## config.mk

```make
export PLATFORM = ihp-sg13g2
export DESIGN_NAME = aud_ctrl
export DESIGN_NICKNAME = d
export VERILOG_FILES = /design/src/rtl/aud_ctrl.sv
export SDC_FILE = /design/constraint.sdc
export NUM_CORES = 1
export LEC_CHECK = 0
export ABC_AREA = 1
export CAP_MARGIN = 20
export CORE_MARGIN = 25
export CORE_UTILIZATION = 40
export DETAILED_ROUTE_END_ITERATION = 6
export DONT_BUFFER_PORTS = 1
export SLEW_MARGIN = 20
export SYNTH_ARGS = -nofsm -noshare
export SYNTH_HDL_FRONTEND = slang
export SYNTH_SLANG_ARGS = --single-unit
```

## constraint.sdc

```tcl
create_clock -name i_clk -period 3.2 [get_ports i_clk]
set_input_delay 0.16 -clock i_clk [delete_from_list [all_inputs] [get_ports i_clk]]
set_output_delay 0.16 -clock i_clk [all_outputs]
set_load 0.02 [all_outputs]
```

## src/rtl/aud_ctrl.sv

```systemverilog
// Record/playback sequencer: turns key pulses into registered recorder/DSP command pulses.
// Optional AUD_CTRL_LOOP_EN: end of play restarts playback in place instead of returning to idle.
module aud_ctrl #(
   parameter int                ADDR_W   = 20,
   parameter logic [ADDR_W-1:0] MAX_ADDR = {ADDR_W{1'b1}}
) (
   input  logic              i_clk,
   input  logic              i_rst_n,
   input  logic              i_init_done,
   input  logic              i_key_record,
   input  logic              i_key_play,
   input  logic              i_key_pause,
   input  logic              i_key_stop,
   input  logic [1:0]        i_sw_mode,
   input  logic [2:0]        i_sw_speed,
   input  logic [ADDR_W-1:0] i_rec_addr,
   input  logic [ADDR_W-1:0] i_dsp_addr,
   output logic              o_rec_start,
   output logic              o_rec_pause,
   output logic              o_rec_stop,
   output logic              o_dsp_start,
   output logic              o_dsp_pause,
   output logic              o_dsp_stop,
   output logic [2:0]        o_dsp_speed,
   output logic              o_dsp_fast,
   output logic              o_dsp_slow_0,
   output logic              o_dsp_slow_1,
   output logic              o_sram_we_n,
   output logic [ADDR_W-1:0] o_end_addr,
   output logic              o_has_data,
   output logic [2:0]        o_state
);

   typedef enum logic [2:0] {
      S_INIT       = 3'd0,
      S_IDLE       = 3'd1,
      S_REC        = 3'd2,
      S_REC_PAUSE  = 3'd3,
      S_PLAY       = 3'd4,
      S_PLAY_PAUSE = 3'd5
   } state_t;

   state_t            state, state_nx;
   logic              rec_start_nx, rec_pause_nx, rec_stop_nx;
   logic              dsp_start_nx, dsp_pause_nx, dsp_stop_nx;
   logic              latch_mode, finish_rec;
   logic [ADDR_W-1:0] end_addr_nx;
   logic              has_data_nx;
   logic              raw_stop, raw_pause, raw_record, raw_play;
   logic              key_stop, key_pause, key_record, key_play;

`ifdef AUD_CTRL_LOOP_EN
   // Keys arriving during the restart cycle are held and acted on one cycle later.
   logic       restart_q, restart_nx;
   logic [3:0] held_q, held_nx;
   assign {raw_stop, raw_pause, raw_record, raw_play} =
      {i_key_stop, i_key_pause, i_key_record, i_key_play} | held_q;
`else
   assign {raw_stop, raw_pause, raw_record, raw_play} =
      {i_key_stop, i_key_pause, i_key_record, i_key_play};
`endif

   assign key_stop   = raw_stop;
   assign key_pause  = raw_pause  & ~raw_stop;
   assign key_record = raw_record & ~raw_pause & ~raw_stop;
   assign key_play   = raw_play   & ~raw_record & ~raw_pause & ~raw_stop;

   always_comb begin
      state_nx     = state;
      rec_start_nx = 1'b0;
      rec_pause_nx = 1'b0;
      rec_stop_nx  = 1'b0;
      dsp_start_nx = 1'b0;
      dsp_pause_nx = 1'b0;
      dsp_stop_nx  = 1'b0;
      latch_mode   = 1'b0;
      finish_rec   = 1'b0;
      end_addr_nx  = o_end_addr;
      has_data_nx  = o_has_data;
`ifdef AUD_CTRL_LOOP_EN
      restart_nx   = 1'b0;
      held_nx      = 4'b0000;
`endif
      case (state)
         S_INIT: if (i_init_done) state_nx = S_IDLE;
         S_IDLE: begin
            if (key_record) begin
               state_nx     = S_REC;
               rec_start_nx = 1'b1;
            end else if (key_play && o_has_data) begin
               state_nx     = S_PLAY;
               dsp_start_nx = 1'b1;
               latch_mode   = 1'b1;
            end
         end
         S_REC: begin
            if (key_stop || i_rec_addr == MAX_ADDR) begin
               finish_rec = 1'b1;
            end else if (key_pause) begin
               state_nx     = S_REC_PAUSE;
               rec_pause_nx = 1'b1;
            end
         end
         S_REC_PAUSE: begin
            if (key_stop) begin
               finish_rec = 1'b1;
            end else if (key_record) begin
               state_nx     = S_REC;
               rec_start_nx = 1'b1;
            end
         end
         S_PLAY: begin
`ifdef AUD_CTRL_LOOP_EN
            if (restart_q) begin
               dsp_start_nx = 1'b1;
               held_nx      = {i_key_stop, i_key_pause, i_key_record, i_key_play};
            end else
`endif
            if (key_stop) begin
               state_nx    = S_IDLE;
               dsp_stop_nx = 1'b1;
            end else if (key_pause) begin
               state_nx     = S_PLAY_PAUSE;
               dsp_pause_nx = 1'b1;
            end else if (i_dsp_addr >= o_end_addr) begin
               dsp_stop_nx = 1'b1;
`ifdef AUD_CTRL_LOOP_EN
               restart_nx  = 1'b1;
`else
               state_nx    = S_IDLE;
`endif
            end
         end
         S_PLAY_PAUSE: begin
            if (key_stop) begin
               state_nx    = S_IDLE;
               dsp_stop_nx = 1'b1;
            end else if (key_play) begin
               state_nx     = S_PLAY;
               dsp_start_nx = 1'b1;
               latch_mode   = 1'b1;
            end
         end
         default: state_nx = S_INIT;
      endcase
      if (finish_rec) begin
         state_nx    = S_IDLE;
         rec_stop_nx = 1'b1;
         end_addr_nx = i_rec_addr;
         has_data_nx = 1'b1;
      end
   end

   always_ff @(posedge i_clk) begin
      if (!i_rst_n) begin
         state        <= S_INIT;
         o_rec_start  <= 1'b0;
         o_rec_pause  <= 1'b0;
         o_rec_stop   <= 1'b0;
         o_dsp_start  <= 1'b0;
         o_dsp_pause  <= 1'b0;
         o_dsp_stop   <= 1'b0;
         o_dsp_speed  <= 3'd0;
         o_dsp_fast   <= 1'b0;
         o_dsp_slow_0 <= 1'b0;
         o_dsp_slow_1 <= 1'b0;
         o_sram_we_n  <= 1'b1;
         o_end_addr   <= '0;
         o_has_data   <= 1'b0;
`ifdef AUD_CTRL_LOOP_EN
         restart_q    <= 1'b0;
         held_q       <= 4'b0000;
`endif
      end else begin
         state        <= state_nx;
         o_rec_start  <= rec_start_nx;
         o_rec_pause  <= rec_pause_nx;
         o_rec_stop   <= rec_stop_nx;
         o_dsp_start  <= dsp_start_nx;
         o_dsp_pause  <= dsp_pause_nx;
         o_dsp_stop   <= dsp_stop_nx;
         o_sram_we_n  <= !(state_nx == S_REC || state_nx == S_REC_PAUSE);
         o_end_addr   <= end_addr_nx;
         o_has_data   <= has_data_nx;
         if (latch_mode) begin
            o_dsp_speed  <= i_sw_speed;
            o_dsp_fast   <= (i_sw_mode == 2'b01);
            o_dsp_slow_0 <= (i_sw_mode == 2'b10);
            o_dsp_slow_1 <= (i_sw_mode == 2'b11);
         end
`ifdef AUD_CTRL_LOOP_EN
         restart_q    <= restart_nx;
         held_q       <= held_nx;
`endif
      end
   end

   assign o_state = state;

endmodule

```

## Yosys cells after proc, flatten, opt, wreduce, memory -nomap -nowiden

Index checks and enable logic that the tools add are counted.

- Flip-flop bits (word level): 37
- Input port bits: 52
- Output and inout port bits: 37

- $lt $le $gt $ge: 1
- Equal/unequal tests: 11
- Muxes and demuxes: 31
- Bitwise logic cells: 12
- Reductions and logical operators: 7

Operators by type and width:

| kind | count |
|---|---|
| $mux 3 | 13 |
| $eq 20x20->1 const B | 1 |
| $ge 20x20->1 | 1 |
| $pmux 3 s6 | 1 |
| $mux 1 | 13 |
| $eq 3x2->1 const B | 4 |
| $pmux 1 s2 | 4 |
| $and 1x1->1 | 6 |
| $eq 3x3->1 const B | 2 |
| $not 1->1 | 6 |
| $reduce_or 3->1 | 2 |
| $eq 2x2->1 const B | 2 |
| $eq 3x1->1 const B | 1 |
| $logic_not 3->1 | 1 |
| $eq 2x1->1 const B | 1 |
| $logic_or 1x1->1 | 2 |
| $logic_and 1x1->1 | 1 |
| $logic_not 1->1 | 1 |

## Longest topological paths before layout

Gate-level depths: netlist of the first run.

- Word-level depth: 12
- Gate-level depth with buffers: 16
- Mapped depth without buffers: 16

## Least setup slack after synthesis of the first run

OpenSTA, ideal clock, no wires.

- Path kind: register -> register
- Start point: reg o_end_addr[4]
- End point: reg state[2] (netlist: o_state[2])
- Library setup time: 0.120 ns
- Data arrival time: 0.967 ns
- Setup slack: 2.114 ns
- Cell stages (with the launch flop): 15
- Period minus slack after synthesis: 1.086 ns
- Cells stage by stage: dfrbpq_1 > nor2_1 > nor2_1 > nor2b_1 > nand3_1 > nand2_1 > nand2_1 > nand2_1 > nand2_1 > nand2_1 > nand2_1 > nand2_1 > nand2_1 > nand3_1 > nand2_1

- Word-level cells in the longest chain between the ends: 6

Ends and longest elaborated chain:

| what | line | text |
|---|---|---|
| start: declaration | 29 | `output logic [ADDR_W-1:0] o_end_addr,` |
| start signal: assignment | 183 | `o_end_addr <= end_addr_nx;` |
| $ge 20x20->1 | 125 | `end else if (i_dsp_addr >= o_end_addr) begin` |
| $mux 3 | 125 |  |
| $mux 3 | 122 | `end else if (key_pause) begin` |
| $mux 3 | 119 | `if (key_stop) begin` |
| $pmux 3 s6 | 84 | `case (state)` |
| $mux 3 | 146 | `if (finish_rec) begin` |
| end signal: assignment | 175 | `state <= state_nx;` |
| end: declaration | 43 | `state_t state, state_nx;` |

No other way between the ends.
A chain may end at the register's enable or synchronous reset.

## Final worst setup path of the first run

- Start point: reg state[2] (netlist: o_state[2])
- End point: reg o_end_addr[10]

- Word-level cells in the longest chain between the ends: 2

Ends and longest elaborated chain:

| what | line |
|---|---|
| $eq 3x2->1 | 84 |
| $pmux 1 s2 (*) | 84 |

Every way passes the cells marked *; elsewhere a longest branch is shown, timed or not.

==> results.toml, run 1 <==
[run_status]
status = "finished clean"

[synthesis]
synthesis.area_um2 = 3770
ys_warn_count = 1
ys_types = 27
seq_area_frac_synth_pct = 48.1
yosys_register_bits = 37
avgSynthCellArea_um2 = 14.0
ys.flop_type = "dfrbpq_1"
synthCells = 270

[setup_path]
end_kind = "register"
critPathArrivalTime_ns = 1.53
cpMaxStageDelayCell = "dfrbpq_1"
crit_family = "buffers and inverters"
crit_path_start_kind = "register"
path_class = "reg2reg"
cp_max_fo = 8
required_ns = 3.30
cp_num_buf_inv = 3
max_stage_delay_ns = 0.24
crit_chain = "inv_1, nand2_1, nor2_1, nand2_1, nand2_2, buf_1, buf_1, o21ai_1, a21oi_1"

[layout]
layout-drive-gt1-share_pct = 7.21
final_cells = 319
nFillCells = 581
mostFrequentLayoutCell = "inv_1"
mostFrequentLayoutCells = "inv_1 (49), dfrbpq_1 (37), tiehi (37)"
syn2layout_area_growth_pct = 9.91
final_util_pct = 45.5
nets = 370
diodes = 0

[timing]
clock-skew-final_ns = 0.00424
fin_ws_ns = 1.77
finalHoldViolations = 0
rsz0062_at_grt = "false"
drv_fanout = 0
setup_tns_ns = 0
slew_headroom_pct = 91.6
fin_crit_ns = 1.43
drv_slew = 0
worst_slew_pin_slew_ns = 0.210
finalSetupViolCount = 0
fmax_mhz = 699
finalCritPeriodShare_pct = 44.7

[clock_network]
tritoncts = "built"
cts_resized = 0
clock_path_buffers = 2
clkSinkCount = 37
htreeDepth = 3
clock_latency_ns = 0.23
cts_root_buffer = "buf_4"
clkTransAtPathRegs_ns = 0.04
cts_buffers = 9

[floorplanning]
num_rows = 25
die_area_um2 = 21600
die_h_um = 147
core_um2 = 9120
start_util_pct = 41.4
pin_count = 89
tap_cells = 0
die_w_um = 147

[drt]
wl_mm = 8.49
wl_metal4_um = 200
wl_metal3_mm = 3.67
wl_metal2_mm = 4.62
drc = 0
wl_per_cell_um = 26.6
drt_iter0_drc = 88
drtPass1Iterations = 4
final_antenna_net_count = 0
vias = 1751
vias_per_cell = 5.49

[power]
pwr-share-comb_pct = 4.8
p_int_uw = 754
p_sw_share_pct = 15.9
p_leak_uw = 0.318
seqPwrFrac_pct = 71.6
ir_drop_mv = 1.70
p_sw_uw = 142
totalPowerFinal_uw = 896
cellPowerDensity_nw_per_um2 = 216
p_clk_share_pct = 23.6

[global_route]
grt_pass1_wl_mm = 12.8
grt_max_degree = 28
first_global_vias = 1802
overflow = 0
grt_antenna_before_repair = 0
grt_usage_pct = 5.55

[place]
hpwl_mm = 7.21
place_congestion = 0.529
numPortBuffers = 0
dpl.cell_count = 306
dp_slack_ns = 1.71

[worst_hold_path]
min_path_type = "in2reg"

[job]
max-cap-violations = 0
-- timing repair --
action	4_1_cts	5_1_grt
setup buffers	0	0
hold endpoints to repair	1	0
hold buffers	1	0
-- synthesized netlist by cell type, drive strengths merged, types with 2 or more instances --
| master | count | area share (%) |
|---|---|---|
| a21oi | 32 | 7.7 |
| a221oi | 2 | 0.77 |
| a22oi | 4 | 1.2 |
| and3 | 2 | 0.67 |
| buf | 7 | 2.7 |
| dfrbpq | 37 | 48 |
| inv | 53 | 8.0 |
| nand2 | 38 | 7.5 |
| nand2b | 7 | 1.7 |
| nand3 | 9 | 2.2 |
| nor2 | 23 | 4.5 |
| nor2b | 6 | 1.4 |
| nor3 | 8 | 2.1 |
| nor4 | 7 | 2.9 |
| o21ai | 30 | 7.2 |
-- state kept, by name (all words and copies together) (netlist names) --
name / count
o_dsp_start: 1
o_rec_pause: 1
o_dsp_slow_0: 1
o_dsp_fast: 1
o_has_data: 1
o_rec_start: 1
o_dsp_stop: 1
o_dsp_pause: 1
o_rec_stop: 1
o_dsp_slow_1: 1
o_sram_we_n: 1
o_dsp_speed: 3
o_state: 3
o_end_addr: 20
-- worst paths after layout --
path	slack, ns	start	depth (start not counted)	end
max	1.77	o_state[2]$_SDFF_PN0_	9	o_end_addr[10]$_SDFFE_PN0P_
min	0.02	i_rst_n	2	o_end_addr[14]$_SDFFE_PN0P_
max reg2reg	1.77	o_state[2]$_SDFF_PN0_	9	o_end_addr[10]$_SDFFE_PN0P_
min reg2reg	0.37	o_dsp_slow_0$_SDFFE_PN0P_	2	o_dsp_slow_0$_SDFFE_PN0P_
-- power by group through the flow --
stage / logic, µW / registers [µW] / clock network, µW
after CTS: 42.5 / 642 / 221
after floorplan: 38.2 / 647 / 0
after global routing: 50.2 / 642 / 241
after detailed placement: 41.4 / 650 / 0
final: 42.7 / 642 / 212
after global placement: 40.3 / 650 / 0
-- cell families (layout without fill, tap and decap cells) --
kind of cell,after synthesis,after routing,share of synthesized area (%)
AOI/OAI and AO/OA,68,68,16.8
other,1,37,0.192
buffers and inverters,60,73,10.7
DFF,37,37,48.1
and+or+nand+nor,104,104,24.2
-- through the flow --
stage               hold slack [ns]  cell area, µm²
floorplan                     0.219            4030
global placement              0.225            3980
detailed placement            0.225            3980
CTS                          0.0182            4150
global route                0.00865            4150
finish                       0.0216            4150
-- routing by layer --
metal / vias up / global-route usage [%] / part of all wire (%)
Metal2: 760 / 14.5 / 54
Metal1: 972 / - / -
Metal5: - / 0 / 0
Metal3: 19 / 8.41 / 43
Metal4: 0 / 0 / 2.4
-- area by class of cell --
type / instances / area [µm²] / area share [%]
Clock buffer: 9 / 131 / 3.15
Clock inverter: 3 / 16.3 / 0.394
Inverter: 53 / 301 / 7.26
Multi-Input combinational cell: 172 / 1550 / 37.4
Sequential cell: 37 / 1810 / 43.7
Tie cell: 37 / 269 / 6.48
Timing Repair Buffer: 8 / 67.1 / 1.62
No activity file was read; power rests on OpenSTA's default activity.
==> run 2, diff against run 1 <==
--- a/config.mk
+++ b/config.mk
@@ -5,7 +5,7 @@
 export SDC_FILE = /design/constraint.sdc
 export NUM_CORES = 1
 export LEC_CHECK = 0
-export ABC_AREA = 1
+export ABC_AREA = 0
 export CAP_MARGIN = 20
 export CORE_MARGIN = 25
 export CORE_UTILIZATION = 40
==> constraint.sdc (replaced) <==
create_clock -name i_clk -period 1.1 [get_ports i_clk]
set_input_delay 0.055 -clock i_clk [delete_from_list [all_inputs] [get_ports i_clk]]
set_output_delay 0.055 -clock i_clk [all_outputs]
set_load 0.02 [all_outputs]
==> run 2 against run 1 <==
The flow now finishes with violations (setup timing). Routed wire length is 11% higher. Synthesized area increased by 3.6%. Register-to-register slack lost 1.8 ns. Utilization grew 8.5 points. Clock-buffer cell count stayed put. Sequential power rose to 2.9 times the previous value. Highest routed layer unchanged. Setup slack got worse by 1.8 ns. Global-route usage increased by 0.30 points. Cell count up 11%. Sequential cell count is the same. Non-clock buffer count grew 71.
==> results.toml, run 2 <==
[setup_path]
reg2reg_from = "o_end_addr[0]$_SDFFE_PN0P_"
cp_max_fo = 2
end_kind = "register"
reg2reg_to = "o_state[2]$_SDFF_PN0_"
max_stage_delay_ns = 0.18
required_ns = 1.19
ff2ff_path_depth = 7
crit_path_start_kind = "register"
crit_chain = "nand2b_1, o21ai_1, a21oi_1, a221oi_1, buf_2, o21ai_1, a221oi_1"
cpMaxStageDelayCell = "dfrbpq_1"
r2r_setup_slack_ns = -0.03
critPathArrivalTime_ns = 1.21
path_class = "reg2reg"

[place]
place_area_um2 = 4420
dpl.cell_count = 314
numPortBuffers = 0
hpwl_mm = 7.60
place_congestion = 0.532

[global_route]
grt_pass1_wl_mm = 13.5
grt_antenna_before_repair = 0
first_global_vias = 1900
overflow = 0
grt_usage_pct = 5.85
grt_max_degree = 25

[worst_hold_path]
whs_endpoint = "o_end_addr[18]$_SDFFE_PN0P_"
holdPathStages = 2
min_path_type = "in2reg"
hold_start = "i_rec_addr[18]"

[timing]
worst_slew_pin_slew_ns = 0.173
clock-skew-final_ns = 0.00529
finalCritPeriodShare_pct = 102
fmax_mhz = 887
drv_fanout = 0
fin_ws_ns = -0.0272
finalHoldViolations = 0
finalSetupViolCount = 1
fin_crit_ns = 1.13
rsz0062_at_grt = "true"
drv_slew = 0
slew_headroom_pct = 93.1
hold_slack_ns = 0.0222

[synthesis]
ys_warn_count = 1
seq_area_frac_synth_pct = 46.4
synthesis.area_um2 = 3910
synth_most_common_cell = "dfrbpq_1"
yosys.area.top_type = "dfrbpq_1"
avgSynthCellArea_um2 = 16.6
synthCells = 235
synth_area_leaders = "dfrbpq_1 (46%), mux2_1 (9.8%), and2_1 (6.0%), o21ai_1 (3.5%), nand2b_1 (3.0%)"
ys.flop_type = "dfrbpq_1"
yosys-top-cells-count = "dfrbpq_1 (37), and2_1 (26), inv_1 (21), mux2_1 (21)"
yosysTopAreaCellShare_pct = 46.4
ys_types = 33
yosys_register_bits = 37

[layout]
mostFrequentLayoutCell = "buf_1"
syn2layout_area_growth_pct = 27.9
layout-drive-gt1-share_pct = 8.45
mostFrequentLayoutCells = "buf_1 (54), tiehi (37), dfrbpq_1 (35)"
final_cells = 355
top_register = "o_end_addr"
fin_area_um2 = 5000
nets = 406
diodes = 0
largest_reg_flops = 20

[power]
cellPowerDensity_nw_per_um2 = 533
ir_drop_mv = 4.20
p_leak_uw = 0.287
totalPowerFinal_uw = 2660

[clock_network]
htreeDepth = 3
tritoncts = "built"
clock_path_buffers = 2
cts_buffers = 9
cts_root_buffer = "buf_4"
clkSinkCount = 37
clock_latency_ns = 0.23
clkTransAtPathRegs_ns = 0.04

[floorplanning]
die_w_um = 149
start_util_pct = 42.2
tap_cells = 0
core_um2 = 9250
pin_count = 89
num_rows = 25
die_area_um2 = 22100
die_h_um = 149

[drt]
wl_mm = 9.43
vias_per_cell = 5.31
drc = 0
drt_iter0_drc = 68
vias = 1885
wl_per_cell_um = 26.6
drtPass1Iterations = 4
final_antenna_net_count = 0

[run_status]
status = "complete, but fails checks"
violations = "setup timing"

[job]
max-cap-violations = 0
## run 2: changes by cell type after synthesis, moves of 5 or more
cell / previous run / this run
nor2_1: 22 / 15
inv_2: 7 / 0
nand3_1: 9 / 4
mux2_1: 0 / 21
and2_1: 1 / 26
nor2b_1: 6 / 12
nand4_1: 1 / 8
o21ai_1: 30 / 15
nand2_1: 36 / 6
a21oi_1: 32 / 10
inv_1: 46 / 21
nand2b_1: 7 / 13
## run 2: area by class of cell
| type | instances | area (µm²) |
|---|---|---|
| Clock buffer | 9 | 131 |
| Timing Repair Buffer | 79 | 775 |
| Tie cell | 37 | 269 |
| Sequential cell | 37 | 1820 |
| Inverter | 21 | 116 |
| Multi-Input combinational cell | 169 | 1870 |
| Clock inverter | 3 | 16.3 |
| Fill cell | 542 | 4260 |
## run 2: kinds of logic after synthesis
family	count (synthesis)	synth area share, %
buffers and inverters	28	6.64
muxes	23	10.8
DFF	37	46.4
AOI/OAI and AO/OA	36	9.38
and+or+nand+nor	106	25.1
other	1	0.186
xor gates and xnor gates	4	1.49
## run 2: routing by layer
layer / track usage (%) / wire (µm) / vias up
Metal1: - / - / 1039
Metal2: 14.6 / 5220 / 824
Metal3: 9.40 / 4120 / 22
Metal4: 0 / 96 / 0
Metal5: 0 / 0 / -
## run 2: power breakdown
| group | switching [µW] | internal [µW] | total [µW] |
|---|---|---|---|
| Sequential | 9.01 | 1830 | 1840 |
| Clock | 308 | 307 | 615 |
| Combinational | 107 | 99.9 | 207 |
## run 2: how the worst max path moves through the flow
stage                                           start                           to  slack, ns  cells past startpoint
final                      o_end_addr[0]$_SDFFE_PN0P_        o_state[2]$_SDFF_PN0_      -0.03                      7
after global routing       o_end_addr[0]$_SDFFE_PN0P_        o_state[2]$_SDFF_PN0_      -0.11                      7
after CTS                  o_end_addr[0]$_SDFFE_PN0P_        o_state[2]$_SDFF_PN0_      -0.03                      7
after detailed placement               i_rec_addr[18]  o_end_addr[14]$_SDFFE_PN0P_      -0.12                      8
after global placement                  i_rec_addr[8]  o_end_addr[17]$_SDFFE_PN0P_      -0.10                      8
after floorplan           o_end_addr[18]$_SDFFE_PN0P_        o_state[0]$_SDFF_PN0_       0.02                      7
## run 2: worst max-delay path: cells and delay by family, from the launching register on
kind                   cells  cell delay, ns
and+or+nand+nor            1            0.08
AOI/OAI and AO/OA          5            0.59
DFF                        1            0.18
buffers and inverters      1            0.13
## run 2: stage by stage
step | worst slack (ns) | TNS [ns] | util, %
after floorplan | 0.0161 | 0 | -
after global placement | -0.104 | -1.83 | 47.7
after detailed placement | -0.123 | -2.11 | 47.7
after CTS | -0.0296 | -0.0340 | 51.5
after global routing | -0.115 | -0.326 | 54.0
final | -0.0272 | -0.0272 | 54.0
## run 2: what timing repair did
item	in CTS	in global routing
pin swaps	10	8
cloned	0	0
endpoints found under the setup margin	3	25
resized for setup	4	8
setup buffers	5	3
hold endpoints to repair	32	10
hold buffers	8	10
==> run 3, diff against run 2 <==
--- a/config.mk
+++ b/config.mk
@@ -11,6 +11,7 @@
 export CORE_UTILIZATION = 40
 export DETAILED_ROUTE_END_ITERATION = 6
 export DONT_BUFFER_PORTS = 1
+export REMOVE_ABC_BUFFERS = 1
 export SLEW_MARGIN = 20
 export SYNTH_ARGS = -nofsm -noshare
 export SYNTH_HDL_FRONTEND = slang
==> run 3 against run 2 <==
Final area down 3.4%. Clock-buffer cell count unchanged. The flow finishes with violations (hold timing, setup timing). Hold slack worse by 0.11 ns. Critical path depth up 1. Register-to-register slack worse by 0.03 ns. Sequential cell count unchanged. Cell count down 3.4%.
==> results.toml, run 3 (synthesis gave the netlist of run 2 again) <==
[run_status]
status = "complete, but fails checks"
violations = "hold timing, setup timing"

[clock_network]
cts_buffers = 9
ctsHoldBuffers = 6
clock_path_buffers = 2
clkTransAtPathRegs_ns = 0.04
htreeDepth = 3
clkSinkCount = 37
tritoncts = "built"
cts_root_buffer = "buf_4"
clock_latency_ns = 0.22

[drt]
wl_metal2_mm = 5.06
wl_mm = 9.17
vias_per_cell = 5.29
drc = 0
drtPass1Iterations = 4
wl_per_cell_um = 26.7
final_antenna_net_count = 0
vias = 1815
wl_metal3_mm = 3.96
drt_iter0_drc = 107
wl_metal4_um = 143

[power]
ir_drop_mv = 8.01
pwr-share-comb_pct = 6.5
p_sw_uw = 410
totalPowerFinal_uw = 2630
p_sw_share_pct = 15.6
cellPowerDensity_nw_per_um2 = 545
p_clk_share_pct = 23.4
p_leak_uw = 0.294
p_int_uw = 2220
seqPwrFrac_pct = 70.0

[layout]
register_area_um2 = 1820
mostFrequentLayoutCells = "buf_1 (52), tiehi (37), dfrbpq_1 (33)"
diodes = 0
layout-drive-gt1-share_pct = 9.33
multi_input_area_um2 = 1860
fin_area_um2 = 4830
syn2layout_area_growth_pct = 23.5
top_register = "o_end_addr"
largest_reg_flops = 20
mostFrequentLayoutCell = "buf_1"
nets = 394
nFillCells = 555

[place]
hpwl_mm = 7.68
numPortBuffers = 0
place_area_um2 = 4510
place_congestion = 0.535

[global_route]
overflow = 0
first_global_vias = 1963
grt_usage_pct = 5.93
grt_pass1_wl_mm = 13.9
grt_max_degree = 27
grt_antenna_before_repair = 0

[floorplanning]
die_w_um = 149
die_area_um2 = 22100
start_util_pct = 42.2
die_h_um = 149
tap_cells = 0
pin_count = 89
core_um2 = 9250
num_rows = 25

[setup_path]
r2r_setup_slack_ns = -0.06
crit_chain = "nand2b_1, nand2_1, nor4_2, nand4_1, buf_1, o21ai_1, a21oi_1, nor2_1"
max_stage_delay_ns = 0.18
cp_max_fo = 2
reg2reg_to = "o_dsp_stop$_SDFF_PN0_"
end_kind = "register"
startpoint = "o_end_addr[9]$_SDFFE_PN0P_"
required_ns = 1.20
ff2ff_path_depth = 8
reg2reg_from = "o_end_addr[9]$_SDFFE_PN0P_"
crit_path_start_kind = "register"
critPathArrivalTime_ns = 1.25
path_class = "reg2reg"
critPathCapture = "o_dsp_stop$_SDFF_PN0_"
cpMaxStageDelayCell = "dfrbpq_1"

[timing]
fin_crit_ns = 1.16
finalHoldViolations = 25
slew_headroom_pct = 91.5
hold_slack_ns = -0.0858
rsz0062_at_grt = "true"
clock-skew-final_ns = 0.00509
finalCritPeriodShare_pct = 105
fmax_mhz = 866
drv_fanout = 0
setup_tns_ns = -0.108
fin_ws_ns = -0.0552
finalSetupViolCount = 3
drv_slew = 0
worst_slew_pin_slew_ns = 0.214

[worst_hold_path]
min_path_type = "in2reg"

[job]
max-cap-violations = 0
## run 3: worst min-delay path by stage
stage                    start                           to  slack [ns]  depth (start not counted)
CTS                    i_rst_n  o_dsp_speed[0]$_SDFFE_PN0P_       -0.09                          1
global route           i_rst_n  o_dsp_speed[1]$_SDFFE_PN0P_        -0.1                          1
global placement    i_key_stop       o_dsp_pause$_SDFF_PP0_        0.12                          1
floorplan           i_key_stop       o_dsp_pause$_SDFF_PP0_        0.12                          1
detailed placement  i_key_stop       o_dsp_pause$_SDFF_PP0_        0.12                          1
finish                 i_rst_n   o_end_addr[1]$_SDFFE_PN0P_       -0.09                          1
## run 3: cell type report
class | instances | area share (%)
multi-input cells | 169 | 38.5
flip-flops and latches | 37 | 37.7
repair buffers | 67 | 12.8
tie cells | 37 | 5.56
clock buffers | 9 | 2.71
inverters | 21 | 2.41
clock inverters | 3 | 0.338
## run 3: worst max-delay path: cells and delay by family (launching register included)
kind / cells / cell delay (ns)
buf+inv: 1 / 0.11
simple gates: 5 / 0.54
compound gates: 2 / 0.20
flops: 1 / 0.18
## run 3: through the flow
stage / worst slack (ns) / utilization [%] / std cells
floorplan: -0.206 / - / 264
global placement: -0.159 / 48.7 / 324
detailed placement: -0.178 / 48.7 / 324
CTS: -0.0215 / 51.9 / 343
global route: -0.159 / 52.2 / 343
finish: -0.0552 / 52.2 / 343
## run 3: repair_timing
item                                   in CTS  in global routing
pin swaps                                   8                  2
gates cloned                                0                  0
setup buffers                               1                  0
setup endpoints to repair                   3                 28
endpoints found under the hold margin      32                 25
gates resized for setup                     7                  9
## run 3: power groups by stage
stage / logic [µW] / registers, µW / clock network, µW
global route: 194 / 1840 / 699
finish: 171 / 1840 / 617
detailed placement: 152 / 1860 / 0
global placement: 150 / 1860 / 0
CTS: 169 / 1840 / 643
floorplan: 98.0 / 1870 / 0
## run 3: per-layer routing
metal / vias to the layer above / GRT usage, % / share of wire [%]
Metal2: 768 / 15.3 / 55
Metal3: 27 / 9.16 / 43
Metal5: - / 0 / 0
Metal4: 0 / 0 / 1.6
Metal1: 1020 / - / -
